The PDK used here is ASAP7 with modified .lib files: the timing, capacitance and power values were changed, while the .lef, .gds and wire RC files are unchanged. All results below are for the modified .lib, and differ from what the original PDK gives.

===== src/rtl/cache_ctrl_nway_pf_if.sv =====
// CPU/memory/array-control bundle between the cache controller FSM and its
// surroundings: the CPU port, physical memory, the cache datapath and the
// replacement-policy block. The controller takes the slave side.
interface cache_ctrl_nway_pf_if #(
  parameter int WAYS  = 2,
  parameter int CNT_W = 16
);
  localparam int WIDX = (WAYS > 1) ? $clog2(WAYS) : 1;

  // CPU side
  logic             req;
  logic             readwrite;
  logic             cpu_resp;
  // per-way status for the currently selected address
  logic [WAYS-1:0]  hit;
  logic [WAYS-1:0]  valid;
  logic [WAYS-1:0]  dirty;
  // replacement block
  logic [WIDX-1:0]  victim_way;
  logic             lru_update;
  logic [WIDX-1:0]  lru_way;
  // physical memory
  logic             pmem_resp;
  logic             pmem_read;
  logic             pmem_write;
  // array write enables and data selects
  logic [WAYS-1:0]  data_writeline;
  logic [WAYS-1:0]  tag_write;
  logic [WAYS-1:0]  valid_write;
  logic [WAYS-1:0]  dirty_write;
  logic             valid_in;
  logic             dirty_in;
  logic             wb_sel;
  // address path
  logic [1:0]       adr_sel;
  logic             load_adr;
  logic             pf_load;
  logic             pf_inc;
  // performance counters
  logic [CNT_W-1:0] hit_count;
  logic [CNT_W-1:0] miss_count;
  logic [CNT_W-1:0] pf_count;

  modport slave (
    input  req, readwrite, hit, valid, dirty, victim_way, pmem_resp,
    output cpu_resp, pmem_read, pmem_write,
           data_writeline, tag_write, valid_write, dirty_write,
           valid_in, dirty_in, wb_sel, lru_update, lru_way,
           adr_sel, load_adr, pf_load, pf_inc,
           hit_count, miss_count, pf_count
  );

  modport master (
    output req, readwrite, hit, valid, dirty, victim_way, pmem_resp,
    input  cpu_resp, pmem_read, pmem_write,
           data_writeline, tag_write, valid_write, dirty_write,
           valid_in, dirty_in, wb_sel, lru_update, lru_way,
           adr_sel, load_adr, pf_load, pf_inc,
           hit_count, miss_count, pf_count
  );
endinterface


===== src/rtl/cache_ctrl_nway_pf.sv =====
// Control FSM for a WAYS-way set-associative, write-back, write-allocate
// cache with saturating hit/miss/prefetch counters.
// Build option: define CACHE_PF_EN to compile in sequential next-line
// prefetch of PF_DEPTH lines after each demand miss; without it the
// controller is pure demand-fetch and pf_load/pf_inc/pf_count are 0.
//
// state    | meaning
// ---------+------------------------------------------------------------
// IDLE     | serve hits, detect misses, start prefetch when CPU is idle
// WB       | write the dirty fill-way line back to memory
// STALL    | switch the memory address back to the CPU line
// FILL     | read the demand line into the fill way
// DONE     | count the miss, arm prefetch, return to IDLE for the hit
// PF_CHECK | probe the prefetch line; skip it if already present
// PF_WB    | write back the dirty fill way ahead of a prefetch
// PF_STALL | switch the memory address to the prefetch line
// PF_FILL  | read the prefetch line (no replacement touch)
module cache_ctrl_nway_pf #(
  parameter int WAYS     = 2,
  parameter int PF_DEPTH = 2,
  parameter int CNT_W    = 16
) (
  input logic                 clk,
  input logic                 rst_n,
  cache_ctrl_nway_pf_if.slave bus
);
  localparam int WIDX = (WAYS > 1) ? $clog2(WAYS) : 1;

  // Parameter sanity: associativity a power of two >= 2, prefetch depth 1..7.
  if (WAYS < 2 || (WAYS & (WAYS - 1)) != 0 || PF_DEPTH < 1 || PF_DEPTH > 7) begin : g_bad_param
    $error("cache_ctrl_nway_pf: illegal WAYS or PF_DEPTH");
  end

  typedef enum logic [3:0] {
    S_IDLE     = 4'd0,
    S_WB       = 4'd1,
    S_STALL    = 4'd2,
    S_FILL     = 4'd3,
    S_DONE     = 4'd4
`ifdef CACHE_PF_EN
    ,
    S_PF_CHECK = 4'd5,
    S_PF_WB    = 4'd6,
    S_PF_STALL = 4'd7,
    S_PF_FILL  = 4'd8
`endif
  } state_e;

  state_e           state_q, state_d;
  logic             refill_q, refill_d;
  logic [CNT_W-1:0] hit_cnt_q, hit_cnt_d;
  logic [CNT_W-1:0] miss_cnt_q, miss_cnt_d;

  logic [WIDX-1:0]  fill_way, hit_way;
  logic [WAYS-1:0]  fill_oh, hit_oh;
  logic             fill_dirty, any_hit;

  logic             cpu_resp, pmem_read, pmem_write;
  logic [WAYS-1:0]  data_wl, tag_wr, valid_wr, dirty_wr;
  logic             valid_in, dirty_in, wb_sel, lru_update, load_adr;
  logic [WIDX-1:0]  lru_way;
  logic [1:0]       adr_sel;
  logic             hit_inc, miss_inc, refill_set;

`ifdef CACHE_PF_EN
  logic [2:0]       pf_left_q, pf_left_d;
  logic [CNT_W-1:0] pf_cnt_q, pf_cnt_d;
  logic             pf_load, pf_inc, pf_arm, pf_clr, pf_dec, pf_cnt_inc;
`endif

  // Fill way: lowest-index invalid way, otherwise the replacement victim.
  always_comb begin
    logic found;
    found    = 1'b0;
    fill_way = bus.victim_way;
    for (int i = 0; i < WAYS; i++) begin
      if (!found && !bus.valid[i]) begin
        fill_way = WIDX'(i);
        found    = 1'b1;
      end
    end
    fill_oh    = WAYS'(1) << fill_way;
    fill_dirty = bus.dirty[fill_way];
  end

  // Hit way encoder; lowest index wins if the datapath ever reports two.
  always_comb begin
    hit_way = '0;
    for (int i = WAYS - 1; i >= 0; i--) begin
      if (bus.hit[i]) hit_way = WIDX'(i);
    end
    hit_oh  = WAYS'(1) << hit_way;
    any_hit = |bus.hit;
  end

  // Next-state and output decode.
  always_comb begin
    state_d    = state_q;
    cpu_resp   = 1'b0;
    pmem_read  = 1'b0;
    pmem_write = 1'b0;
    data_wl    = '0;
    tag_wr     = '0;
    valid_wr   = '0;
    dirty_wr   = '0;
    valid_in   = 1'b0;
    dirty_in   = 1'b0;
    wb_sel     = 1'b0;
    lru_update = 1'b0;
    lru_way    = '0;
    adr_sel    = 2'd0;
    load_adr   = 1'b0;
    hit_inc    = 1'b0;
    miss_inc   = 1'b0;
    refill_set = 1'b0;
`ifdef CACHE_PF_EN
    pf_load    = 1'b0;
    pf_inc     = 1'b0;
    pf_arm     = 1'b0;
    pf_clr     = 1'b0;
    pf_dec     = 1'b0;
    pf_cnt_inc = 1'b0;
`endif
    unique case (state_q)
      S_IDLE: begin
        if (bus.req) begin
          if (any_hit) begin
            cpu_resp   = 1'b1;
            lru_update = 1'b1;
            lru_way    = hit_way;
            // the hit that completes a refill is not a real hit
            hit_inc    = !refill_q;
            if (bus.readwrite) begin
              wb_sel   = 1'b1;
              dirty_in = 1'b1;
              data_wl  = hit_oh;
              dirty_wr = hit_oh;
            end
          end else begin
            load_adr = 1'b1;
`ifdef CACHE_PF_EN
            pf_clr   = 1'b1;
`endif
            if (fill_dirty) begin
              adr_sel = 2'd1;
              state_d = S_WB;
            end else begin
              state_d = S_FILL;
            end
          end
        end
`ifdef CACHE_PF_EN
        else if (pf_left_q != 3'd0) begin
          state_d = S_PF_CHECK;
        end
`endif
      end
      S_WB: begin
        pmem_write = 1'b1;
        adr_sel    = 2'd1;
        if (bus.pmem_resp) state_d = S_STALL;
      end
      S_STALL: begin
        load_adr = 1'b1;
        state_d  = S_FILL;
      end
      S_FILL: begin
        pmem_read = 1'b1;
        if (bus.pmem_resp) begin
          data_wl    = fill_oh;
          tag_wr     = fill_oh;
          valid_wr   = fill_oh;
          dirty_wr   = fill_oh;
          valid_in   = 1'b1;
          lru_update = 1'b1;
          lru_way    = fill_way;
          state_d    = S_DONE;
        end
      end
      S_DONE: begin
        miss_inc   = 1'b1;
        refill_set = 1'b1;
`ifdef CACHE_PF_EN
        pf_load    = 1'b1;
        pf_arm     = 1'b1;
`endif
        state_d    = S_IDLE;
      end
`ifdef CACHE_PF_EN
      S_PF_CHECK: begin
        adr_sel = 2'd2;
        if (any_hit) begin
          pf_inc  = 1'b1;
          pf_dec  = 1'b1;
          state_d = S_IDLE;
        end else if (fill_dirty) begin
          load_adr = 1'b1;
          adr_sel  = 2'd1;
          state_d  = S_PF_WB;
        end else begin
          load_adr = 1'b1;
          state_d  = S_PF_FILL;
        end
      end
      S_PF_WB: begin
        pmem_write = 1'b1;
        adr_sel    = 2'd1;
        if (bus.pmem_resp) state_d = S_PF_STALL;
      end
      S_PF_STALL: begin
        load_adr = 1'b1;
        adr_sel  = 2'd2;
        state_d  = S_PF_FILL;
      end
      S_PF_FILL: begin
        pmem_read = 1'b1;
        adr_sel   = 2'd2;
        if (bus.pmem_resp) begin
          // no lru_update: prefetched lines stay first in line for eviction
          data_wl    = fill_oh;
          tag_wr     = fill_oh;
          valid_wr   = fill_oh;
          dirty_wr   = fill_oh;
          valid_in   = 1'b1;
          pf_cnt_inc = 1'b1;
          pf_inc     = 1'b1;
          pf_dec     = 1'b1;
          state_d    = S_IDLE;
        end
      end
`endif
      default: state_d = S_IDLE;
    endcase
  end

  // Bookkeeping next values: refill marker and saturating counters.
  always_comb begin
    refill_d   = cpu_resp ? 1'b0 : (refill_set ? 1'b1 : refill_q);
    hit_cnt_d  = (hit_inc && hit_cnt_q != '1) ? hit_cnt_q + 1'b1 : hit_cnt_q;
    miss_cnt_d = (miss_inc && miss_cnt_q != '1) ? miss_cnt_q + 1'b1 : miss_cnt_q;
  end

  // State, refill marker and demand counters.
  always_ff @(posedge clk or negedge rst_n) begin
    if (!rst_n) begin
      state_q    <= S_IDLE;
      refill_q   <= 1'b0;
      hit_cnt_q  <= '0;
      miss_cnt_q <= '0;
    end else begin
      state_q    <= state_d;
      refill_q   <= refill_d;
      hit_cnt_q  <= hit_cnt_d;
      miss_cnt_q <= miss_cnt_d;
    end
  end

`ifdef CACHE_PF_EN
  // Prefetch budget: cleared by a new demand miss, reloaded after a refill.
  always_comb begin
    pf_left_d = pf_left_q;
    if (pf_clr)                           pf_left_d = 3'd0;
    else if (pf_arm)                      pf_left_d = 3'(PF_DEPTH);
    else if (pf_dec && pf_left_q != 3'd0) pf_left_d = pf_left_q - 3'd1;
    pf_cnt_d = (pf_cnt_inc && pf_cnt_q != '1) ? pf_cnt_q + 1'b1 : pf_cnt_q;
  end

  // Prefetch budget and prefetch counter registers.
  always_ff @(posedge clk or negedge rst_n) begin
    if (!rst_n) begin
      pf_left_q <= 3'd0;
      pf_cnt_q  <= '0;
    end else begin
      pf_left_q <= pf_left_d;
      pf_cnt_q  <= pf_cnt_d;
    end
  end

  assign bus.pf_load  = pf_load;
  assign bus.pf_inc   = pf_inc;
  assign bus.pf_count = pf_cnt_q;
`else
  assign bus.pf_load  = 1'b0;
  assign bus.pf_inc   = 1'b0;
  assign bus.pf_count = '0;
`endif

  assign bus.cpu_resp       = cpu_resp;
  assign bus.pmem_read      = pmem_read;
  assign bus.pmem_write     = pmem_write;
  assign bus.data_writeline = data_wl;
  assign bus.tag_write      = tag_wr;
  assign bus.valid_write    = valid_wr;
  assign bus.dirty_write    = dirty_wr;
  assign bus.valid_in       = valid_in;
  assign bus.dirty_in       = dirty_in;
  assign bus.wb_sel         = wb_sel;
  assign bus.lru_update     = lru_update;
  assign bus.lru_way        = lru_way;
  assign bus.adr_sel        = adr_sel;
  assign bus.load_adr       = load_adr;
  assign bus.hit_count      = hit_cnt_q;
  assign bus.miss_count     = miss_cnt_q;
endmodule


===== src/flat_wrapper.sv =====
// flat-port wrapper written by rule: the top's interface ports become plain ports
module cache_ctrl_nway_pf_flat 
#(
  parameter int WAYS     = 2,
  parameter int PF_DEPTH = 2,
  parameter int CNT_W    = 16
)
  (clk, rst_n, bus_req, bus_readwrite, bus_hit, bus_valid, bus_dirty, bus_victim_way, bus_pmem_resp, bus_cpu_resp, bus_pmem_read, bus_pmem_write, bus_data_writeline, bus_tag_write, bus_valid_write, bus_dirty_write, bus_valid_in, bus_dirty_in, bus_wb_sel, bus_lru_update, bus_lru_way, bus_adr_sel, bus_load_adr, bus_pf_load, bus_pf_inc, bus_hit_count, bus_miss_count, bus_pf_count);
  cache_ctrl_nway_pf_if #(.WAYS(WAYS), .CNT_W(CNT_W)) bus_i ();
  input logic clk;
  input logic rst_n;
  input wire logic [$bits(bus_i.req)-1:0] bus_req;
  input wire logic [$bits(bus_i.readwrite)-1:0] bus_readwrite;
  input wire logic [$bits(bus_i.hit)-1:0] bus_hit;
  input wire logic [$bits(bus_i.valid)-1:0] bus_valid;
  input wire logic [$bits(bus_i.dirty)-1:0] bus_dirty;
  input wire logic [$bits(bus_i.victim_way)-1:0] bus_victim_way;
  input wire logic [$bits(bus_i.pmem_resp)-1:0] bus_pmem_resp;
  output wire logic [$bits(bus_i.cpu_resp)-1:0] bus_cpu_resp;
  output wire logic [$bits(bus_i.pmem_read)-1:0] bus_pmem_read;
  output wire logic [$bits(bus_i.pmem_write)-1:0] bus_pmem_write;
  output wire logic [$bits(bus_i.data_writeline)-1:0] bus_data_writeline;
  output wire logic [$bits(bus_i.tag_write)-1:0] bus_tag_write;
  output wire logic [$bits(bus_i.valid_write)-1:0] bus_valid_write;
  output wire logic [$bits(bus_i.dirty_write)-1:0] bus_dirty_write;
  output wire logic [$bits(bus_i.valid_in)-1:0] bus_valid_in;
  output wire logic [$bits(bus_i.dirty_in)-1:0] bus_dirty_in;
  output wire logic [$bits(bus_i.wb_sel)-1:0] bus_wb_sel;
  output wire logic [$bits(bus_i.lru_update)-1:0] bus_lru_update;
  output wire logic [$bits(bus_i.lru_way)-1:0] bus_lru_way;
  output wire logic [$bits(bus_i.adr_sel)-1:0] bus_adr_sel;
  output wire logic [$bits(bus_i.load_adr)-1:0] bus_load_adr;
  output wire logic [$bits(bus_i.pf_load)-1:0] bus_pf_load;
  output wire logic [$bits(bus_i.pf_inc)-1:0] bus_pf_inc;
  output wire logic [$bits(bus_i.hit_count)-1:0] bus_hit_count;
  output wire logic [$bits(bus_i.miss_count)-1:0] bus_miss_count;
  output wire logic [$bits(bus_i.pf_count)-1:0] bus_pf_count;
  assign bus_i.req = bus_req;
  assign bus_i.readwrite = bus_readwrite;
  assign bus_i.hit = bus_hit;
  assign bus_i.valid = bus_valid;
  assign bus_i.dirty = bus_dirty;
  assign bus_i.victim_way = bus_victim_way;
  assign bus_i.pmem_resp = bus_pmem_resp;
  assign bus_cpu_resp = bus_i.cpu_resp;
  assign bus_pmem_read = bus_i.pmem_read;
  assign bus_pmem_write = bus_i.pmem_write;
  assign bus_data_writeline = bus_i.data_writeline;
  assign bus_tag_write = bus_i.tag_write;
  assign bus_valid_write = bus_i.valid_write;
  assign bus_dirty_write = bus_i.dirty_write;
  assign bus_valid_in = bus_i.valid_in;
  assign bus_dirty_in = bus_i.dirty_in;
  assign bus_wb_sel = bus_i.wb_sel;
  assign bus_lru_update = bus_i.lru_update;
  assign bus_lru_way = bus_i.lru_way;
  assign bus_adr_sel = bus_i.adr_sel;
  assign bus_load_adr = bus_i.load_adr;
  assign bus_pf_load = bus_i.pf_load;
  assign bus_pf_inc = bus_i.pf_inc;
  assign bus_hit_count = bus_i.hit_count;
  assign bus_miss_count = bus_i.miss_count;
  assign bus_pf_count = bus_i.pf_count;
  cache_ctrl_nway_pf #(.WAYS(WAYS), .PF_DEPTH(PF_DEPTH), .CNT_W(CNT_W)) u_core (.clk(clk), .rst_n(rst_n), .bus(bus_i));
endmodule

===== config.mk =====
export PLATFORM = asap7
export DESIGN_NAME = cache_ctrl_nway_pf_flat
export DESIGN_NICKNAME = d
export VERILOG_FILES = /design/src/rtl/cache_ctrl_nway_pf_if.sv /design/src/rtl/cache_ctrl_nway_pf.sv /design/src/flat_wrapper.sv
export SDC_FILE = /design/constraint.sdc
export NUM_CORES = 1
export LEC_CHECK = 0
export ABC_AREA = 1
export BC_NLDM_LIB_FILES = /design/modified/asap7sc7p5t_AO_RVT_FF_nldm_211120.lib /design/modified/asap7sc7p5t_INVBUF_RVT_FF_nldm_220122.lib /design/modified/asap7sc7p5t_OA_RVT_FF_nldm_211120.lib /design/modified/asap7sc7p5t_SIMPLE_RVT_FF_nldm_211120.lib /design/modified/asap7sc7p5t_SEQ_RVT_FF_nldm_220123.lib
export BUFFER_PORTS_ARGS = -buffer_cell BUFx2_ASAP7_75t_R
export CORE_ASPECT_RATIO = 0.7
export CORE_UTILIZATION = 45
export CORNER = BC
export CTS_CLUSTER_DIAMETER = 5
export DETAILED_ROUTE_END_ITERATION = 6
export GPL_TIMING_DRIVEN = 0
export HOLD_SLACK_MARGIN = 3.0
export PLACE_DENSITY = 0.81
export SYNTH_ARGS = -nofsm -noshare
export SYNTH_HDL_FRONTEND = slang
export SYNTH_SLANG_ARGS = --single-unit
export TNS_END_PERCENT = 20

===== constraint.sdc =====
# times in ps, capacitances in fF
create_clock -name clk -period 258 [get_ports clk]
set_input_delay 12.9 -clock clk [delete_from_list [all_inputs] [get_ports clk]]
set_output_delay 12.9 -clock clk [all_outputs]
set_load 1 [all_outputs]

===== asap7_excerpts/config.mk =====
# Excerpt of asap7/config.mk
# The design's config.mk overrides what is set with ?=.
export DONT_USE_CELLS          = *x1p*_ASAP7* *xp*_ASAP7*
export DONT_USE_CELLS          += SDF* ICG*
export MIN_ROUTING_LAYER       ?= M2
export MIN_CLK_ROUTING_LAYER   ?= M4
export MAX_ROUTING_LAYER       ?= M7

===== asap7_excerpts/tech.lef =====
# Excerpt of asap7/lef/asap7_tech_1x_201209.lef
LAYER M1
  TYPE ROUTING ;
  DIRECTION VERTICAL ;
  PITCH 0.036 ;
  WIDTH 0.018 ;
END M1
LAYER M2
  TYPE ROUTING ;
  DIRECTION HORIZONTAL ;
  WIDTH 0.018 ;
  PITCH 0.045 0.036 ;
END M2
LAYER M3
  TYPE ROUTING ;
  DIRECTION VERTICAL ;
  PITCH 0.036 ;
  WIDTH 0.018 ;
END M3
LAYER M4
  TYPE ROUTING ;
  DIRECTION HORIZONTAL ;
  PITCH 0.048 ;
  WIDTH 0.024 ;
END M4
LAYER M5
  TYPE ROUTING ;
  DIRECTION VERTICAL ;
  PITCH 0.048 ;
  WIDTH 0.024 ;
END M5
LAYER M6
  TYPE ROUTING ;
  DIRECTION HORIZONTAL ;
  PITCH 0.064 ;
  WIDTH 0.032 ;
END M6
LAYER M7
  TYPE ROUTING ;
  DIRECTION VERTICAL ;
  PITCH 0.064 ;
  WIDTH 0.032 ;
  TYPE ROUTING ;
  DIRECTION VERTICAL ;
END M7
# Excerpt of asap7/lef/asap7sc7p5t_28_R_1x_220121a.lef
SITE asap7sc7p5t
  CLASS CORE ;
  SIZE 0.054 BY 0.270 ;
END asap7sc7p5t

===== asap7_excerpts/setRC.tcl =====
# Excerpt of asap7/setRC.tcl
# Resistance in kohm and capacitance in fF, per um of wire. Final timing uses extracted values instead.
set_layer_rc -layer M2 -resistance 4.62311E-02 -capacitance 1.84542E-01
set_layer_rc -layer M3 -resistance 3.63251E-02 -capacitance 1.53955E-01
set_layer_rc -layer M4 -resistance 2.03083E-02 -capacitance 1.89434E-01
set_layer_rc -layer M5 -resistance 1.93005E-02 -capacitance 1.71593E-01
set_layer_rc -layer M6 -resistance 1.18619E-02 -capacitance 1.76146E-01
set_layer_rc -layer M7 -resistance 1.25311E-02 -capacitance 1.47030E-01
set_wire_rc -signal -resistance 3.23151E-02 -capacitance 1.73323E-01
set_wire_rc -clock -resistance 5.13971E-02 -capacitance 1.44549E-01

===== asap7_excerpts/modified/cells.lib =====
/* modified .lib: these are not the original PDK's values */
/* An excerpt, not the whole library; the values are the modified ones that the flow read. Cells:
   for some kinds of gate, the type with the most instances after synthesis of the first run. Some
   cells of the worst setup path after synthesis of the first run are included. Delay tables are
   given for some arcs of that path, cut to the rows and columns near its slews and loads. Of an
   arc's conditions, only those that set its delay on the path are kept. Further tables are
   examples, with their first few index points only. All files have the units and conditions of the
   first. Other cells, attributes and tables are omitted. */
/* /design/modified/asap7sc7p5t_AO_RVT_FF_nldm_211120.lib (modified) */
library (asap7sc7p5t_AO_RVT_FF_nldm_211120) {
  delay_model : table_lookup;
  capacitive_load_unit (1,ff);
  leakage_power_unit : "1pW";
  time_unit : "1ps";
  voltage_unit : "1V";
  nom_voltage : 0.77;
  lu_table_template (delay_template_7x7_x1) {
    variable_1 : input_net_transition;
    variable_2 : total_output_net_capacitance;
  }
  cell (AOI21x1_ASAP7_75t_R) {
    area : 0.11664;
    leakage_power () {
      value : 134.116;
    }
    pin (Y) {
      direction : output;
      function : "(!A1 * !B) + (!A2 * !B)";
      timing () {
        related_pin : "A2";
        timing_sense : negative_unate;
        timing_type : combinational;
        cell_rise (delay_template_7x7_x1) {
          index_1 ("20, 40");
          index_2 ("5.76, 11.52, 23.04");
          values ( \
            "34.5245, 55.4457, 97.0909", \
            "41.0746, 62.3394, 103.792" \
          );
        }
      }
    }
    pin (A1) {
      direction : input;
      capacitance : 0.905047;
    }
    pin (A2) {
      direction : input;
      capacitance : 0.795532;
    }
    pin (B) {
      direction : input;
      capacitance : 0.906383;
    }
  }
}
/* /design/modified/asap7sc7p5t_INVBUF_RVT_FF_nldm_220122.lib (modified) */
library (asap7sc7p5t_INVBUF_RVT_FF_nldm_211120) {
  lu_table_template (delay_template_7x7_x1) {
    variable_1 : input_net_transition;
    variable_2 : total_output_net_capacitance;
  }
  cell (BUFx2_ASAP7_75t_R) {
    area : 0.0729;
    leakage_power () {
      value : 106.114;
    }
    pin (Y) {
      direction : output;
      function : "A";
    }
    pin (A) {
      direction : input;
      capacitance : 0.427011;
    }
  }
  cell (BUFx6f_ASAP7_75t_R) {
    area : 0.1458;
    pin (Y) {
      direction : output;
      function : "A";
      timing () {
        related_pin : "A";
        timing_sense : positive_unate;
        timing_type : combinational;
        cell_rise (delay_template_7x7_x1) {
          index_1 ("40, 80");
          index_2 ("5.76, 11.52");
          values ( \
            "34.886, 39.9825", \
            "42.7207, 47.9873" \
          );
        }
      }
    }
    pin (A) {
      direction : input;
      capacitance : 0.986538;
    }
  }
  cell (INVx1_ASAP7_75t_R) {
    area : 0.04374;
    leakage_power () {
      value : 32.29;
    }
    pin (Y) {
      direction : output;
      function : "!A";
      timing () {
        related_pin : "A";
        timing_sense : negative_unate;
        timing_type : combinational;
        cell_rise (delay_template_7x7_x1) {
          index_1 ("5, 10");
          index_2 ("0.72, 1.44");
          values ( \
            "7.87653, 10.8715", \
            "10.118, 13.4218" \
          );
        }
      }
    }
    pin (A) {
      direction : input;
      capacitance : 0.64953;
    }
  }
}
/* /design/modified/asap7sc7p5t_OA_RVT_FF_nldm_211120.lib (modified) */
library (asap7sc7p5t_OA_RVT_FF_nldm_211120) {
  lu_table_template (delay_template_7x7_x1) {
    variable_1 : input_net_transition;
    variable_2 : total_output_net_capacitance;
  }
  power_lut_template (power_template_7x7_x1) {
    variable_1 : input_transition_time;
    variable_2 : total_output_net_capacitance;
  }
  cell (OAI21x1_ASAP7_75t_R) {
    area : 0.11664;
    leakage_power () {
      value : 171.245;
    }
    pin (Y) {
      direction : output;
      function : "(!A1 * !A2) + (!B)";
      timing () {
        related_pin : "B";
        timing_sense : negative_unate;
        timing_type : combinational;
        when : "(!A1 * A2)";
        cell_rise (delay_template_7x7_x1) {
          index_1 ("20, 40");
          index_2 ("0.72, 1.44");
          values ( \
            "11.4891, 14.2093", \
            "15.1005, 18.7996" \
          );
        }
      }
      internal_power () {
        related_pin : "B";
        when : "(!A1 * A2)";
        rise_power (power_template_7x7_x1) {
          index_1 ("5, 10");
          index_2 ("0.72, 1.44, 2.88");
          values ( \
            "0.336248, 0.34275, 0.351793", \
            "0.328459, 0.332382, 0.340672" \
          );
        }
      }
    }
    pin (A1) {
      direction : input;
      capacitance : 0.929407;
    }
    pin (A2) {
      direction : input;
      capacitance : 0.80919;
    }
    pin (B) {
      direction : input;
      capacitance : 1.03417;
    }
  }
}
/* /design/modified/asap7sc7p5t_SIMPLE_RVT_FF_nldm_211120.lib (modified) */
library (asap7sc7p5t_SIMPLE_RVT_FF_nldm_250407) {
  lu_table_template (delay_template_7x7) {
    variable_1 : input_net_transition;
    variable_2 : total_output_net_capacitance;
  }
  power_lut_template (power_template_7x7) {
    variable_1 : input_transition_time;
    variable_2 : total_output_net_capacitance;
  }
  cell (AND2x2_ASAP7_75t_R) {
    area : 0.08748;
    cell_leakage_power : 163.587;
    leakage_power () {
      value : 163.587;
    }
    pin (Y) {
      direction : output;
      function : "(A * B)";
      timing () {
        related_pin : "A";
        timing_sense : positive_unate;
        timing_type : combinational;
        cell_rise (delay_template_7x7) {
          index_1 ("5, 10");
          index_2 ("1.44, 2.88, 5.76");
          values ( \
            "25.9478, 30.3909, 38.0552", \
            "27.6798, 32.1186, 39.7728" \
          );
        }
      }
    }
    pin (A) {
      direction : input;
      capacitance : 0.41849;
    }
    pin (B) {
      direction : input;
      capacitance : 0.426988;
    }
  }
  cell (NAND2x1_ASAP7_75t_R) {
    area : 0.08748;
    cell_leakage_power : 86.8971;
    leakage_power () {
      value : 86.8971;
    }
    pin (Y) {
      direction : output;
      function : "(!A) + (!B)";
      internal_power () {
        related_pin : "B";
        rise_power (power_template_7x7) {
          index_1 ("5, 10, 20");
          index_2 ("0.72, 1.44");
          values ( \
            "0.269352, 0.294488", \
            "0.245665, 0.267473", \
            "0.237291, 0.250337" \
          );
        }
      }
    }
    pin (A) {
      direction : input;
      capacitance : 0.787655;
    }
    pin (B) {
      direction : input;
      capacitance : 0.788801;
    }
  }
  cell (NAND2x2_ASAP7_75t_R) {
    area : 0.1458;
    pin (Y) {
      direction : output;
      function : "(!A) + (!B)";
      timing () {
        related_pin : "A";
        timing_sense : negative_unate;
        timing_type : combinational;
        cell_rise (delay_template_7x7) {
          index_1 ("40, 80");
          index_2 ("2.88, 5.76");
          values ( \
            "28.0832, 35.8046", \
            "38.2317, 48.3823" \
          );
        }
      }
    }
    pin (A) {
      direction : input;
      capacitance : 1.53234;
    }
    pin (B) {
      direction : input;
      capacitance : 1.62188;
    }
  }
  cell (NOR2x1_ASAP7_75t_R) {
    area : 0.08748;
    cell_leakage_power : 41.7443;
    leakage_power () {
      value : 41.7443;
    }
    pin (Y) {
      direction : output;
      function : "(!A * !B)";
    }
    pin (A) {
      direction : input;
      capacitance : 1.08944;
    }
    pin (B) {
      direction : input;
      capacitance : 1.10419;
    }
  }
  cell (NOR2x2_ASAP7_75t_R) {
    area : 0.1458;
    pin (Y) {
      direction : output;
      function : "(!A * !B)";
      timing () {
        related_pin : "B";
        timing_sense : negative_unate;
        timing_type : combinational;
        cell_fall (delay_template_7x7) {
          index_1 ("10, 20, 40");
          index_2 ("2.88, 5.76");
          values ( \
            "17.8223, 24.6609", \
            "22.4128, 30.5488", \
            "28.4212, 39.0578" \
          );
        }
      }
    }
    pin (A) {
      direction : input;
      capacitance : 2.10831;
    }
    pin (B) {
      direction : input;
      capacitance : 2.22658;
    }
  }
  cell (OR2x2_ASAP7_75t_R) {
    area : 0.08748;
    cell_leakage_power : 168.742;
    leakage_power () {
      value : 168.742;
    }
    pin (Y) {
      direction : output;
      function : "(A) + (B)";
      timing () {
        related_pin : "A";
        timing_sense : positive_unate;
        timing_type : combinational;
        cell_rise (delay_template_7x7) {
          index_1 ("5, 10");
          index_2 ("1.44, 2.88, 5.76");
          values ( \
            "21.2827, 24.7921, 30.9787", \
            "23.6082, 27.1085, 33.3066" \
          );
        }
      }
    }
    pin (A) {
      direction : input;
      capacitance : 0.516707;
    }
    pin (B) {
      direction : input;
      capacitance : 0.514838;
    }
  }
  cell (TIEHIx1_ASAP7_75t_R) {
    area : 0.04374;
    cell_leakage_power : 0.778361;
    leakage_power () {
      value : 0.778361;
    }
    pin (H) {
      direction : output;
      function : "1";
    }
  }
  cell (XOR2x2_ASAP7_75t_R) {
    area : 0.16038;
    cell_leakage_power : 241.312;
    leakage_power () {
      value : 241.312;
    }
    pin (Y) {
      direction : output;
      function : "(A * !B) + (!A * B)";
      timing () {
        related_pin : "A";
        timing_sense : non_unate;
        timing_type : combinational;
        cell_rise (delay_template_7x7) {
          index_1 ("5, 10, 20");
          index_2 ("1.44, 2.88");
          values ( \
            "45.2988, 50.3686", \
            "48.1763, 53.2541", \
            "53.1806, 58.2626" \
          );
        }
      }
    }
    pin (A) {
      direction : input;
      capacitance : 0.756828;
    }
    pin (B) {
      direction : input;
      capacitance : 0.822122;
    }
  }
}
/* /design/modified/asap7sc7p5t_SEQ_RVT_FF_nldm_220123.lib (modified) */
library (asap7sc7p5t_SEQ_RVT_FF_nldm_220123) {
  lu_table_template (delay_template_7x7) {
    variable_1 : input_net_transition;
    variable_2 : total_output_net_capacitance;
  }
  power_lut_template (passive_power_template_7x1) {
    variable_1 : input_transition_time;
  }
  cell (DFFASRHQNx1_ASAP7_75t_R) {
    area : 0.37908;
    leakage_power () {
      value : 341.301;
    }
    pin (QN) {
      direction : output;
      function : "IQN";
      timing () {
        related_pin : "CLK";
        timing_sense : non_unate;
        timing_type : rising_edge;
        cell_rise (delay_template_7x7) {
          index_1 ("5, 10");
          index_2 ("1.44, 2.88, 5.76");
          values ( \
            "42.4996, 48.6207, 58.7826", \
            "44.1011, 50.2251, 60.3849" \
          );
        }
      }
    }
    pin (CLK) {
      direction : input;
      capacitance : 0.402522;
      internal_power () {
        when : "(!D * !RESETN * !SETN * !QN)";
        rise_power (passive_power_template_7x1) {
          index_1 ("5, 10, 20");
          values ( \
            "0.28767, 0.283508, 0.279476" \
          );
        }
      }
    }
    pin (D) {
      direction : input;
      capacitance : 0.498743;
    }
    pin (RESETN) {
      direction : input;
      capacitance : 0.642327;
    }
    pin (SETN) {
      direction : input;
      capacitance : 0.931568;
    }
    ff (IQN,IQNN) {
      clear : "!SETN";
      clocked_on : "CLK";
      next_state : "!D";
      preset : "!RESETN";
    }
  }
}

(results with the modified .lib)
=== Word-level counts from Yosys, hierarchy flattened ===
Index checks and enable logic that the tools add are counted.

* Register bits after elaboration: 37
* Bits in latches: 0
* RAM bits: 0
* ROM bits: 0
* Word-level logic and storage cells: 75
* Memories: 0

* Add/sub/neg operators: 2
* $mul: 0
* Div/mod/pow operators: 0
* Magnitude comparators: 1
* Equal/unequal tests: 10
* Shifts and indexed selects: 2
* Mux-type cells: 47
* Bitwise gates (word level): 0
* Reduce and logical (&&, ||, !) cells: 9

{| class="wikitable"
|+ Operators with widths
! cell !! count
|-
| $add 16x1->16 const B || 2
|-
| $ne 16x16->1 const B || 2
|-
| $mux 1 || 29
|-
| $mux 2 || 8
|-
| $mux 4 || 4
|-
| $pmux 4 s4 || 1
|-
| $eq 4x2->1 const B || 2
|-
| $ne 2x2->1 const B || 4
|-
| $pmux 2 s2 || 2
|-
| $pmux 1 s2 || 3
|-
| $eq 4x1->1 const B || 1
|-
| $eq 4x3->1 const B || 1
|-
| $logic_not 4->1 || 1
|-
| $reduce_and 4->1 || 1
|-
| $shl 1x1->2 const A || 2
|-
| $logic_and 1x1->1 || 3
|-
| $logic_not 1->1 || 2
|-
| $lt 1x2->1 const B || 1
|-
| $reduce_bool 2->1 || 1
|-
| $reduce_or 2->1 || 1
|}

=== Depth between registers and ports, before layout ===
Gate-level depths: netlist of the first run.

* Depth in word-level cells: 9
* Gate-level depth with buffers: 9
* Gate-level depth less buffers: 9

=== Least setup slack after synthesis of the first run ===
Ideal clock, no wire load.

* Path type: register to register
* Start point: register u_core.miss_cnt_q[1], in the netlist u_core.bus.miss_count[1]
* End point: register u_core.miss_cnt_q[7], in the netlist u_core.bus.miss_count[7]
* Library setup time: 16.4 ps
* Arrival: 275.2 ps
* Required time: 241.6 ps
* Slack: -33.6 ps
* Cell stages (with the launch flop): 8
* Buffers on the path: 1
* Period minus slack after synthesis: 291.6 ps
* Path through: DFFASRHQNx1 > NOR2x2 > NAND2x2 > NOR2x2 > AOI21x1 > BUFx6f > OAI21x1 > OAI21x1

* Longest elaborated chain between the ends: 2
* Elaborated cells on any way between the ends: 3

{| class="wikitable"
|+ Ends and longest elaborated chain
! what !! line !! RTL
|-
| from (decl) || cache_ctrl_nway_pf.sv:52 || <nowiki>logic [CNT_W-1:0] miss_cnt_q, miss_cnt_d;</nowiki>
|-
| from (signal assigned) || cache_ctrl_nway_pf.sv:254 || <nowiki>miss_cnt_q <= miss_cnt_d;</nowiki>
|-
| parallel branches: the longest is 2 deep, another holds $add 16x1->16 || -- ||
|}

Parallel ways; which one is timed is not known.
A chain may end at the register's enable or synchronous reset.

=== Final worst setup path of the first run ===
* Start point: register u_core.state_q[0]
* End point: output bus_dirty_write[0]

* Longest elaborated chain between the ends: 2
* Elaborated cells on any way between the ends: 3

{| class="wikitable"
|+ Ends and longest elaborated chain
! what !! line !! RTL
|-
| from (decl) || cache_ctrl_nway_pf.sv:49 || <nowiki>state_e state_q, state_d;</nowiki>
|-
| from (signal assigned) || cache_ctrl_nway_pf.sv:251 || <nowiki>state_q <= state_d;</nowiki>
|-
| $eq 4x2->1 / $logic_not 4->1 (equally long branches) || cache_ctrl_nway_pf.sv:124 || <nowiki>unique case (state_q)</nowiki>
|-
| $pmux 2 s2 (*) || cache_ctrl_nway_pf.sv:124 ||
|-
| to (decl) || flat_wrapper.sv:25 || <nowiki>output wire logic [$bits(bus_i.dirty_write)-1:0] bus_dirty_write;</nowiki>
|}

Mark *: on every way between the ends. The rest lies on a longest branch, timed or not.

=== The excerpt's cells in the synthesized netlist of the first run ===
{| class="wikitable"
|+ Instances and area
! library cell !! count !! total area (µm²)
|-
| NAND2x1 || 114 || 9.973
|-
| INVx1 || 75 || 3.280
|-
| NOR2x1 || 39 || 3.412
|-
| DFFASRHQNx1 || 36 || 13.647
|-
| OAI21x1 || 30 || 3.499
|-
| BUFx2 || 27 || 1.968
|-
| XOR2x2 || 11 || 1.764
|-
| AOI21x1 || 7 || 0.816
|-
| OR2x2 || 6 || 0.525
|-
| BUFx6f || 5 || 0.729
|-
| NOR2x2 || 5 || 0.729
|-
| AND2x2 || 3 || 0.262
|-
| NAND2x2 || 2 || 0.292
|-
| TIEHIx1 || 1 || 0.044
|-
| types not in the excerpt (12) || 43 || 5.380
|-
| total || 404 || 46.321
|}

=== Worst setup path after synthesis of the first run, arc by arc ===
Ideal clock, no wire load.

* Path type: register to register
* Clock arrival at the launching flip-flop: 0.0 ps

{| class="wikitable"
|+ Arcs
! library cell !! timing arc !! edges !! input slew (ps) !! fanout !! load (fF) !! arc delay (ps)
|-
| DFFASRHQNx1 || CLK to QN || rise to rise || 0.0 || 4 || 4.63 || 53.2
|-
| NOR2x2 || B to Y || rise to fall || 39.3 || 5 || 5.11 || 36.4
|-
| NAND2x2 || A to Y || fall to rise || 42.9 || 3 || 3.39 || 30.2
|-
| NOR2x2 || A to Y || rise to fall || 33.6 || 5 || 4.21 || 34.4
|-
| AOI21x1 || A2 to Y || fall to rise || 39.5 || 9 || 8.01 || 49.2
|-
| BUFx6f || A to Y || rise to rise || 76.9 || 10 || 8.25 || 44.4
|-
| OAI21x1 || B to Y || rise to fall || 22.9 || 1 || 1.03 || 16.8
|-
| OAI21x1 || B to Y || fall to rise || 20.0 || 1 || 0.50 || 10.7
|}

* Arrival: 275.2 ps
* Required time: 241.6 ps
* Slack: -33.6 ps

(results with the modified .lib)
==> results of run 1 <==
stage by stage:
stage	TNS (ps)	std cells	util	hold slack [ps]
after floorplan	-375	457	-	-4.85
after global placement	-1034	580	0.542	40.7
after detailed placement	-1127	580	0.542	41.4
after CTS	-1614	607	0.589	4.45
after global routing	-1935	629	0.620	3.86
final	-1450	629	0.620	6.88
final cells by class:
| type | instances | area [um^2] | share of cell area |
|---|---|---|---|
| multi-input combinational | 249 | 27.4 | 0.436 |
| sequential | 36 | 13.6 | 0.217 |
| timing repair buffer | 103 | 8.85 | 0.141 |
| buffer | 39 | 3.65 | 0.0581 |
| inverter | 77 | 3.56 | 0.0567 |
| tie | 55 | 2.41 | 0.0383 |
| tap | 62 | 1.81 | 0.0288 |
| clock buffer | 8 | 1.50 | 0.0239 |
flip-flops by register name, summed over array words and instances, names as in the netlist:
| signal | cells |
|---|---|
| u_core.bus.miss_count | 16 |
| u_core.bus.hit_count | 16 |
| u_core.state_q | 3 |
| u_core.refill_q | 1 |
kinds of logic after synthesis:
kind of cell	Yosys count
compound gates	43
other cells	2
xor+xnor	12
flops	36
buf+inv	117
simple gates	194
where the power goes:
group	switching (mW)	internal (mW)	total, mW
Clock	0.0657	0.134	0.200
Sequential	0.0459	0.179	0.224
Combinational	0.261	0.278	0.538
Total	0.372	0.591	0.963
per-layer routing:
| metal | share of wire | track usage | vias up | wire [um] |
|---|---|---|---|---|
| M7 | 0 | 0 | - | 0 |
| M6 | 0 | 0 | 0 | 0 |
| M5 | 0.031 | 0.0223 | 0 | 29 |
| M4 | 0.13 | 0.0413 | 44 | 119 |
| M3 | 0.46 | 0.136 | 207 | 425 |
| M2 | 0.38 | 0.175 | 1919 | 350 |
| M1 | - | - | 1431 | - |
placed cells by master (no fill, tap or decap):
cell,netlist,routed
AOI211x1,2,2
NOR2x2,5,14
NAND3x2,0,1
OR3x1,2,2
OAI21x1,30,30
BUFx4f,1,2
AOI21x1,7,7
XOR2x2,11,11
TIELOx1,1,19
DFFASRHQNx1,36,36
AND2x2,3,3
NOR2x1,39,30
INVx3,0,1
BUFx3,7,44
INVx1,75,65
BUFx24,0,2
BUFx6f,5,20
BUFx4,0,5
OR4x1,2,2
TIEHIx1,1,36
NAND2x1,114,98
NAND2x2,2,18
AND3x1,2,2
AO21x1,3,3
INVx2,2,11
XOR2x1,1,1
OA21x2,1,1
OR2x2,6,6
BUFx2,27,77
NAND3x1,19,18
tightest hold or removal path, stage by stage:
cell     delay, ps
BUFx2           17
OR2x2           21
AND3x1          31
OAI21x1         11
repair_timing:
item	in CTS	in global routing
setup endpoints to repair	46	48
setup buffers	14	22
hold endpoints to repair	38	0
cloned	0	1
pin swaps	11	18
hold buffers	5	0
resized for setup	45	29
path summary, 6_finish.rpt:
path / from / end / slack, ps / depth (start not counted)
max in group asynchronous: rst_n / u_core.bus.miss_count[6] / 153 / 4
worst max register to register: u_core.state_q[1] / u_core.bus.miss_count[13] / -29 / 11
worst min register to register: u_core.bus.hit_count[15] / u_core.bus.hit_count[15] / 41 / 1
worst max-delay path: u_core.state_q[0] / bus_dirty_write[0] / -76 / 8
min in group asynchronous: rst_n / u_core.bus.miss_count[9] / 21 / 3
worst min-delay path: bus_dirty[1] / u_core.state_q[1] / 7 / 4
==> impl_results.md, run 1 <==
* Layout cell share with drive strength beyond 1 at 0.381
* Total grt overflow at 0
* Setup violations, final at 47
* Vias post-DR at between 3,000 and 4,000
* Register area share after synthesis at 0.295
* DRT antenna net count at 0
* DRC Markers at 0
* Area Overhead vs Synth at 35.5%
* # rows at 31
* TritonCTS buffer count at 5
* H-tree Lvls at 2
* CTS Buffer Depth at 2
* Gr usage total at 0.0761
* Synth Area per Inst at ~0.11 um^2
* RSZ-0062 raised after global routing: true
* Wire per inst at approximately 1.5 um
* Number of synthesized register bits at 36
* XOR/XNOR Fraction of Synth Area at 0.0419
* Worst Setup Start Kind: register
* GP Congestion at between 0.5 and 0.6
* Port buffer count at between 60 and 70
* Power Total at a little under 1 mW
* Peak supply drop at ~5.2 mV
* Most instantiated cells after synthesis: 114 x NAND2x1, 75 x INVx1, 39 x NOR2x1
* Worst-Margin Slew at 165 ps
* Critical path buffer and inverter count at 3
* Fill cell count at roughly 520
* Dominant combinational cell family by area after synthesis: simple AND/OR/NAND/NOR gates
* Failing checks: setup timing
* Syn Inst Count at around 400
* Clk sinks at 36
* Cell taking the most area after synthesis: DFFASRHQNx1
* Core Footprint at between 100 and 150 um^2
* Fin crit period at 334 ps
* Post-route setup slack at -75.6 ps
* Hold Path Class: input pin to register
* Relative slew slack at 0.485
* Routed wire length at 924 um
* Detailed Routing Iterations Pass 1 at 4
* Top cells by area, synth: DFFASRHQNx1 29%, NAND2x1 22%, OAI21x1 7.6%
* Pin count of the biggest net entering global routing at 35
* Final clock skew at between 4 and 5 ps
* Top-count cell post-synth: NAND2x1
* Initial core utilization at 0.458
* Top delay family on crit path: simple AND/OR/NAND/NOR gates
* Final Slew Violations at 0
* Leakage at around 51 nW
* Crit Path Category: register to output pin
* Simple-Gate Fraction of Synth Area at 0.406
* Synth top area share at 0.295
* Clock Pin Slew Worst Setup and Hold Paths at approximately 28 ps
* Die outline width at ~14 um
* Ports at about 80
* Yosys warning total at 1
* N_diodes at 0
* Worst path cell trace: NOR2x1, NAND2x1, INVx2, NAND2x2, NOR2x1, AO21x1, BUFx2, BUFx2
* CP endpoint kind: output pin
* Worst Path Max Fanout at 4
* Max-Cap Viols at 0
* Root buf cell: BUFx4
* Design Area, Final at 62.8 um^2
* CTS tree: done
* Vias in the first global route at between 3,000 and 4,000
* Max incr delay on CP at 56 ps
* Adder-cell share of the synthesized area at 0
* Fin nets at approximately 580
* Status: complete, but fails checks
* Arrival @ worst endpoint at 321 ps
* Pre-CTS setup slack at -58.1 ps
* Clk Latency, worst-skew pair at around 71 ps
* FFs w/ async S/R, synth at 1.00
* Post-synthesis compound-gate area fraction at 0.109
* Main synth FF type: DFFASRHQNx1
* Detailed Route Iter0 Violations at 44
* Maximum clock rate at roughly 3000 MHz
* Final period util at 1.29
* Routed vias/inst at 5.72
* DIE AREA at around 150 um^2
* Dpl hpwl at approximately 700 um
* Crit path max-delay cell type: DFFASRHQNx1
* Mapped cell area at roughly 46 um^2
* Global-route wire length before repair at between 1 and 1.5 mm
* Pwr dens at between 15,000 and 20,000 nW/um^2
* Netlist cell types at 26
* Die height at 10.5 um
* Final Hold Viols at 0
* Worst EP required at approximately 250 ps
* Placed instance area at 54.9 um^2
Power figures use the tool's default switching activity.
==> run 2, diff against run 1 <==
- PLACE_DENSITY: 0.81 -> not set
- PLACE_DENSITY_LB_ADDON: not set -> 0.12
- TNS_END_PERCENT: 20 -> not set
(results with the modified .lib)
==> run 2 against run 1 <==
  * The run still ends with setup timing unresolved
  * Fmax is 0.16% lower
  * Global-route usage rose by 0.79 points
  * Die area unchanged
  * Cell count increased by 1.3%
  * Non-clock buffer count increased by 11
  * Clock power shrank 52%
  * Critical path depth rose by 1
  * Via count is 1.1% higher
  * Largest power group unchanged
  * Highest routed layer unchanged
==> impl_results.md, run 2 (synthesis results as in run 1) <==
* Routed vias/inst at around 5.7
* Worst EP required at between 200 and 250 ps
* Setup TNS at -1140 ps
* Dpl cells at 580
* Clock Pin Slew Worst Setup and Hold Paths at 24 ps
* RSZ-0062 raised after global routing: true
* Core Footprint at slightly above 100 um^2
* Leakage at 54.1 nW
* Initial core utilization at 0.458
* Most frequent CP cell: INVx2
* DIE AREA at about 150 um^2
* Wire per inst at about 1.5 um
* Fin nets at a little under 600
* Area Overhead vs Synth at 38.9%
* Vias post-DR at 3,639
* Die outline width at 14.1 um
* Maximum clock rate at ~3000 MHz
* Top delay family on crit path: simple AND/OR/NAND/NOR gates
* # rows at 31
* Status: complete, but fails checks
* Final Slew Violations at 0
* Global-route wire length before repair at 1.60 mm
* Max incr delay on CP at between 50 and 60 ps
* Hold Path Class: input pin to async pin
* Worst Setup Start Kind: register
* Failing checks: setup timing
* Final Hold Viols at 0
* Clk Latency, worst-skew pair at approximately 70 ps
* Smallest hold slack at 3.36 ps
* Reg2Reg Depth at 10
* CTS Buffer Depth at 2
* Pin count of the biggest net entering global routing at 37
* Post-route setup slack at -76.1 ps
* Final clock skew at 3.15 ps
* Routed wire length at 987 um
* RR Startpoint: u_core.state_q[0]
* Commonest non-fill, non-tap cell in the layout: NAND2x1
* Gr usage total at 0.0840
* Fin crit period at roughly 330 ps
* Max-Cap Viols at 0
* Root buf cell: BUFx4
* Non-Filler Instances at 637
* Arrival @ worst endpoint at approximately 320 ps
* Worst path cell trace: NOR2x1, NAND2x1, INVx2, NAND2x2, NOR2x2, INVx2, OAI21x1, BUFx3, BUFx6f
* Crit Path Category: register to output pin
* Peak supply drop at 3.26 mV
* DRC Markers at 0
* Commonest non-fill, non-tap cells in the layout: 86 x NAND2x1, 71 x BUFx2, 62 x INVx1
* Clk sinks at 36
* Total grt overflow at 0
* Relative slew slack at 0.470
* Critical path buffer and inverter count at 4
* Worst Path Max Fanout at 4
* TritonCTS buffer count at 5
* CTS tree: done
* Vias in the first global route at between 3,000 and 4,000
* Pwr dens at 14,100 nW/um^2
* Power Total at around 900 uW
* M4 wire len at about 100 um
* H-tree Lvls at 2
* Port buffer count at 61
* GP Congestion at 0.554
* Dpl hpwl at about 700 um
* Die height at ~10 um
* Detailed Routing Iterations Pass 1 at 3
* Final period util at 1.30
* DRT M2 WL at between 400 and 500 um
* Max Used Layer: M5
* Detailed Route Iter0 Violations at 46
* Ports at between 80 and 90
* Wire length on M3 at 436 um
* DRT antenna net count at 0
* Worst-Margin Slew at around 170 ps
* Reg2Reg Capture Point: u_core.bus.hit_count[0]
* R2R Setup Slk at -25 ps
* Layout cell share with drive strength beyond 1 at 0.421
* Setup violations, final at 42
* Crit path max-delay cell type: DFFASRHQNx1
* CP endpoint kind: output pin
* N_diodes at 0
run 2: cell types whose count changed in the layout (fill, tap and decap cells not counted):
cell	change
INVx2	-1
INVx1	-3
BUFx4f	-2
BUFx2	-6
NAND2x1	-12
NAND2x2	+12
INVx3	+4
BUFx6f	+10
BUFx3	+8
NOR2x1	-3
NOR2x2	+3
BUFx24	-2
run 2: final cells by class:
cell class	count	area [um^2]
clock buffer	5	0.510
tap	62	1.81
timing repair buffer	117	10.7
multi-input combinational	249	28.2
fill	574	36.9
buffer	36	3.35
tie	55	2.41
inverter	77	3.66
sequential	36	13.6
run 2: layer usage:
| metal | up-vias | GRT usage |
|---|---|---|
| M3 | 178 | 0.149 |
| M1 | 1451 | - |
| M7 | - | 0 |
| M2 | 1969 | 0.207 |
| M5 | 0 | 0.0177 |
| M4 | 41 | 0.0391 |
| M6 | 0 | 0 |
run 2: how the worst max path moves through the flow:
stage	startpoint	end	slack, ps	cells after the start
global placement	u_core.bus.miss_count[1]	u_core.bus.miss_count[7]	-61	7
global route	u_core.state_q[0]	bus_dirty_write[1]	-92	9
CTS	u_core.state_q[0]	bus_dirty_write[0]	-74	8
finish	u_core.state_q[0]	bus_dirty_write[1]	-76	9
detailed placement	u_core.bus.miss_count[1]	u_core.bus.miss_count[7]	-64	7
floorplan	u_core.bus.miss_count[1]	u_core.bus.miss_count[7]	-30	7
run 2: per-stage QoR:
stage | setup slack, ps | instance area [um^2] | util
after floorplan | -30.5 | 49.6 | -
after global placement | -60.8 | 55.9 | 0.552
after detailed placement | -63.7 | 55.9 | 0.552
after CTS | -74.1 | 62.1 | 0.613
after global routing | -92.2 | 64.4 | 0.636
final | -76.1 | 64.4 | 0.636
run 2: what timing repair did:
item	4_1_cts	5_1_grt
setup buffers	39	15
hold buffers	2	0
hold endpoints to repair	38	0
setup endpoints to repair	45	49
resized for setup	64	27
gates cloned	3	0
pin swaps	29	27
run 2: power breakdown:
part / switching (mW) / total (mW) / internal, mW
Sequential: 0.0436 / 0.222 / 0.179
Combinational: 0.281 / 0.586 / 0.305
Clock: 0.0571 / 0.0964 / 0.0393
==> run 3, diff against run 2 <==
- RECOVER_POWER: not set -> 100
(results with the modified .lib)
==> run 3 against run 2 <==
  * The flow still finishes with violations (setup timing)
  * Critical path depth unchanged
  * Largest power group unchanged
  * Combinational power shrank 2%
  * Die area did not move
  * Critical endpoint unchanged
  * Clock skew about the same
  * Sequential share of layout area increased by 0.20 points
==> impl_results.md, run 3 (synthesis results as in run 1) <==
* Placed instance area at approximately 56 um^2
* WP depth at 9
* Worst Setup Start Kind: register
* RSZ-0062 raised after global routing: true
* Area Overhead vs Synth at 37.6%
* Global-route wire length before repair at 1.60 mm
* R2R Setup Slk at -33 ps
* Clock Pin Slew Worst Setup and Hold Paths at 24 ps
* Wire length on M3 at about 430 um
* Setup violations, final at 48
* Max Used Layer: M5
* Wire per inst at about 1.5 um
* Final Hold Viols at 0
* Gr usage total at 0.0840
* Clk sinks at 36
* Layout cell share with drive strength beyond 1 at 0.421
* Detailed Routing Iterations Pass 1 at 3
* Dpl hpwl at around 710 um
* Crit path max-delay cell type: DFFASRHQNx1
* Commonest non-fill, non-tap cells in the layout: 86 x NAND2x1, 85 x BUFx2, 62 x INVx1
* # rows at 31
* Maximum clock rate at around 3000 MHz
* Ports at 81
* GP Congestion at around 0.55
* CTS Buffer Depth at 2
* DRT M2 WL at 422 um
* CTS tree: done
* Fin nets at ~600
* DRC Markers at 0
* Top delay family on crit path: simple AND/OR/NAND/NOR gates
* RR Startpoint: u_core.bus.hit_count[4]
* Initial core utilization at 0.458
* Clk Latency, worst-skew pair at 70 ps
* Final clock skew at just over 3 ps
* Arrival @ worst endpoint at ~320 ps
* Vias in the first global route at 3,367
* Failing checks: setup timing
* Reg2Reg Depth at 8
* Final Slew Violations at 0
* Fill cell count at slightly below 600
* Critical path buffer and inverter count at 4
* FF/Latch Area at between 10 and 15 um^2
* Pin count of the biggest net entering global routing at 37
* Vias post-DR at roughly 3,600
* H-tree Lvls at 2
* Reg2Reg Capture Point: u_core.bus.hit_count[14]
* Die height at 10.5 um
* Crit Path Category: register to output pin
* Final period util at 1.29
* Max-Cap Viols at 0
* DIE AREA at 148 um^2
* DRT antenna net count at 0
* Core Footprint at 101 um^2
* Root buf cell: BUFx4
* Port buffer count at between 60 and 70
* TritonCTS buffer count at 5
* Power Total at between 800 and 900 uW
* Die outline width at between 10 and 15 um
* Worst path cell trace: NOR2x1, NAND2x1, INVx2, NAND2x2, NOR2x2, INVx2, OAI21x1, BUFx3, BUFx6f
* Post-route setup slack at -76.0 ps
* Worst EP required at about 250 ps
* CP endpoint kind: output pin
* Max incr delay on CP at roughly 54 ps
* Multi-input logic area at around 28 um^2
* Total grt overflow at 0
* Commonest non-fill, non-tap cell in the layout: NAND2x1
* Pwr dens at 14,000 nW/um^2
* Worst-Margin Slew at approximately 170 ps
* Design Area, Final at approximately 64 um^2
* Fin crit period at roughly 330 ps
* Most frequent CP cell: INVx2
* Routed wire length at 981 um
* Post-layout util at 0.630
* Status: complete, but fails checks
* Relative slew slack at 0.470
* Worst Path Max Fanout at 4
* N_diodes at 0
* Leakage at 52.1 nW
* Hold Path Class: input pin to async pin
* Peak supply drop at about 3.2 mV
* M4 wire len at ~100 um
* Detailed Route Iter0 Violations at 44
* Routed vias/inst at ~5.7
[run 3: changes by cell type in the layout (fill, tap and decap cells not counted)]
cell and delta:
BUFx2 +14, BUFx3 -7, BUFx6f -7
[run 3: worst max-delay path by stage]
stage                                           to  slack [ps]                     start
after floorplan           u_core.bus.miss_count[7]         -30  u_core.bus.miss_count[1]
after global placement    u_core.bus.miss_count[7]         -61  u_core.bus.miss_count[1]
after detailed placement  u_core.bus.miss_count[7]         -64  u_core.bus.miss_count[1]
final                           bus_dirty_write[1]         -76         u_core.state_q[0]
after global routing            bus_dirty_write[1]         -92         u_core.state_q[0]
after CTS                       bus_dirty_write[0]         -74         u_core.state_q[0]
[run 3: layout make-up]
class                      instances  share of cell area
tap                               62              0.0284
timing repair buffer             117               0.165
sequential                        36               0.214
inverter                          77              0.0574
multi-input combinational        249               0.443
tie                               55              0.0377
buffer                            36              0.0464
clock buffer                       5             0.00801
[run 3: what timing repair did]
item | 4_1_cts | 5_1_grt
setup buffers | 39 | 15
setup endpoints to repair | 45 | 49
pin swaps | 29 | 27
cloned | 3 | 0
hold buffers | 2 | 0
hold endpoints to repair | 38 | 0
resized for setup | 64 | 27
[run 3: layer usage]
layer,GRT usage,up-vias
M6,0,0
M2,0.207,1936
M4,0.0391,39
M3,0.149,189
M5,0.0177,0
M1,-,1451
M7,0,-
[run 3: per-stage QoR]
stage	instances	hold WS [ps]	TNS, ps	worst slack [ps]
floorplan	457	-4.85	-138	-30.5
global placement	580	41.4	-748	-60.8
detailed placement	580	42.8	-837	-63.7
CTS	625	3.61	-1056	-74.1
global route	637	5.09	-1907	-92.2
finish	637	3.21	-1360	-76.0
[run 3: power breakdown]
| group | total (mW) | leakage [nW] | internal [mW] | switching, mW |
|---|---|---|---|---|
| clock network | 0.0963 | 0.464 | 0.0393 | 0.0571 |
| logic | 0.574 | 44.9 | 0.294 | 0.280 |
| registers | 0.220 | 6.75 | 0.179 | 0.0417 |
| total | 0.891 | 52.1 | 0.512 | 0.379 |
[run 3: worst register-to-register path, delay by kind of cell (launching register included)]
family	cells	stage delay, ps
AOI/OAI and AO/OA	1	43
buffers and inverters	2	80
DFF	1	43
and+or+nand+nor	5	114
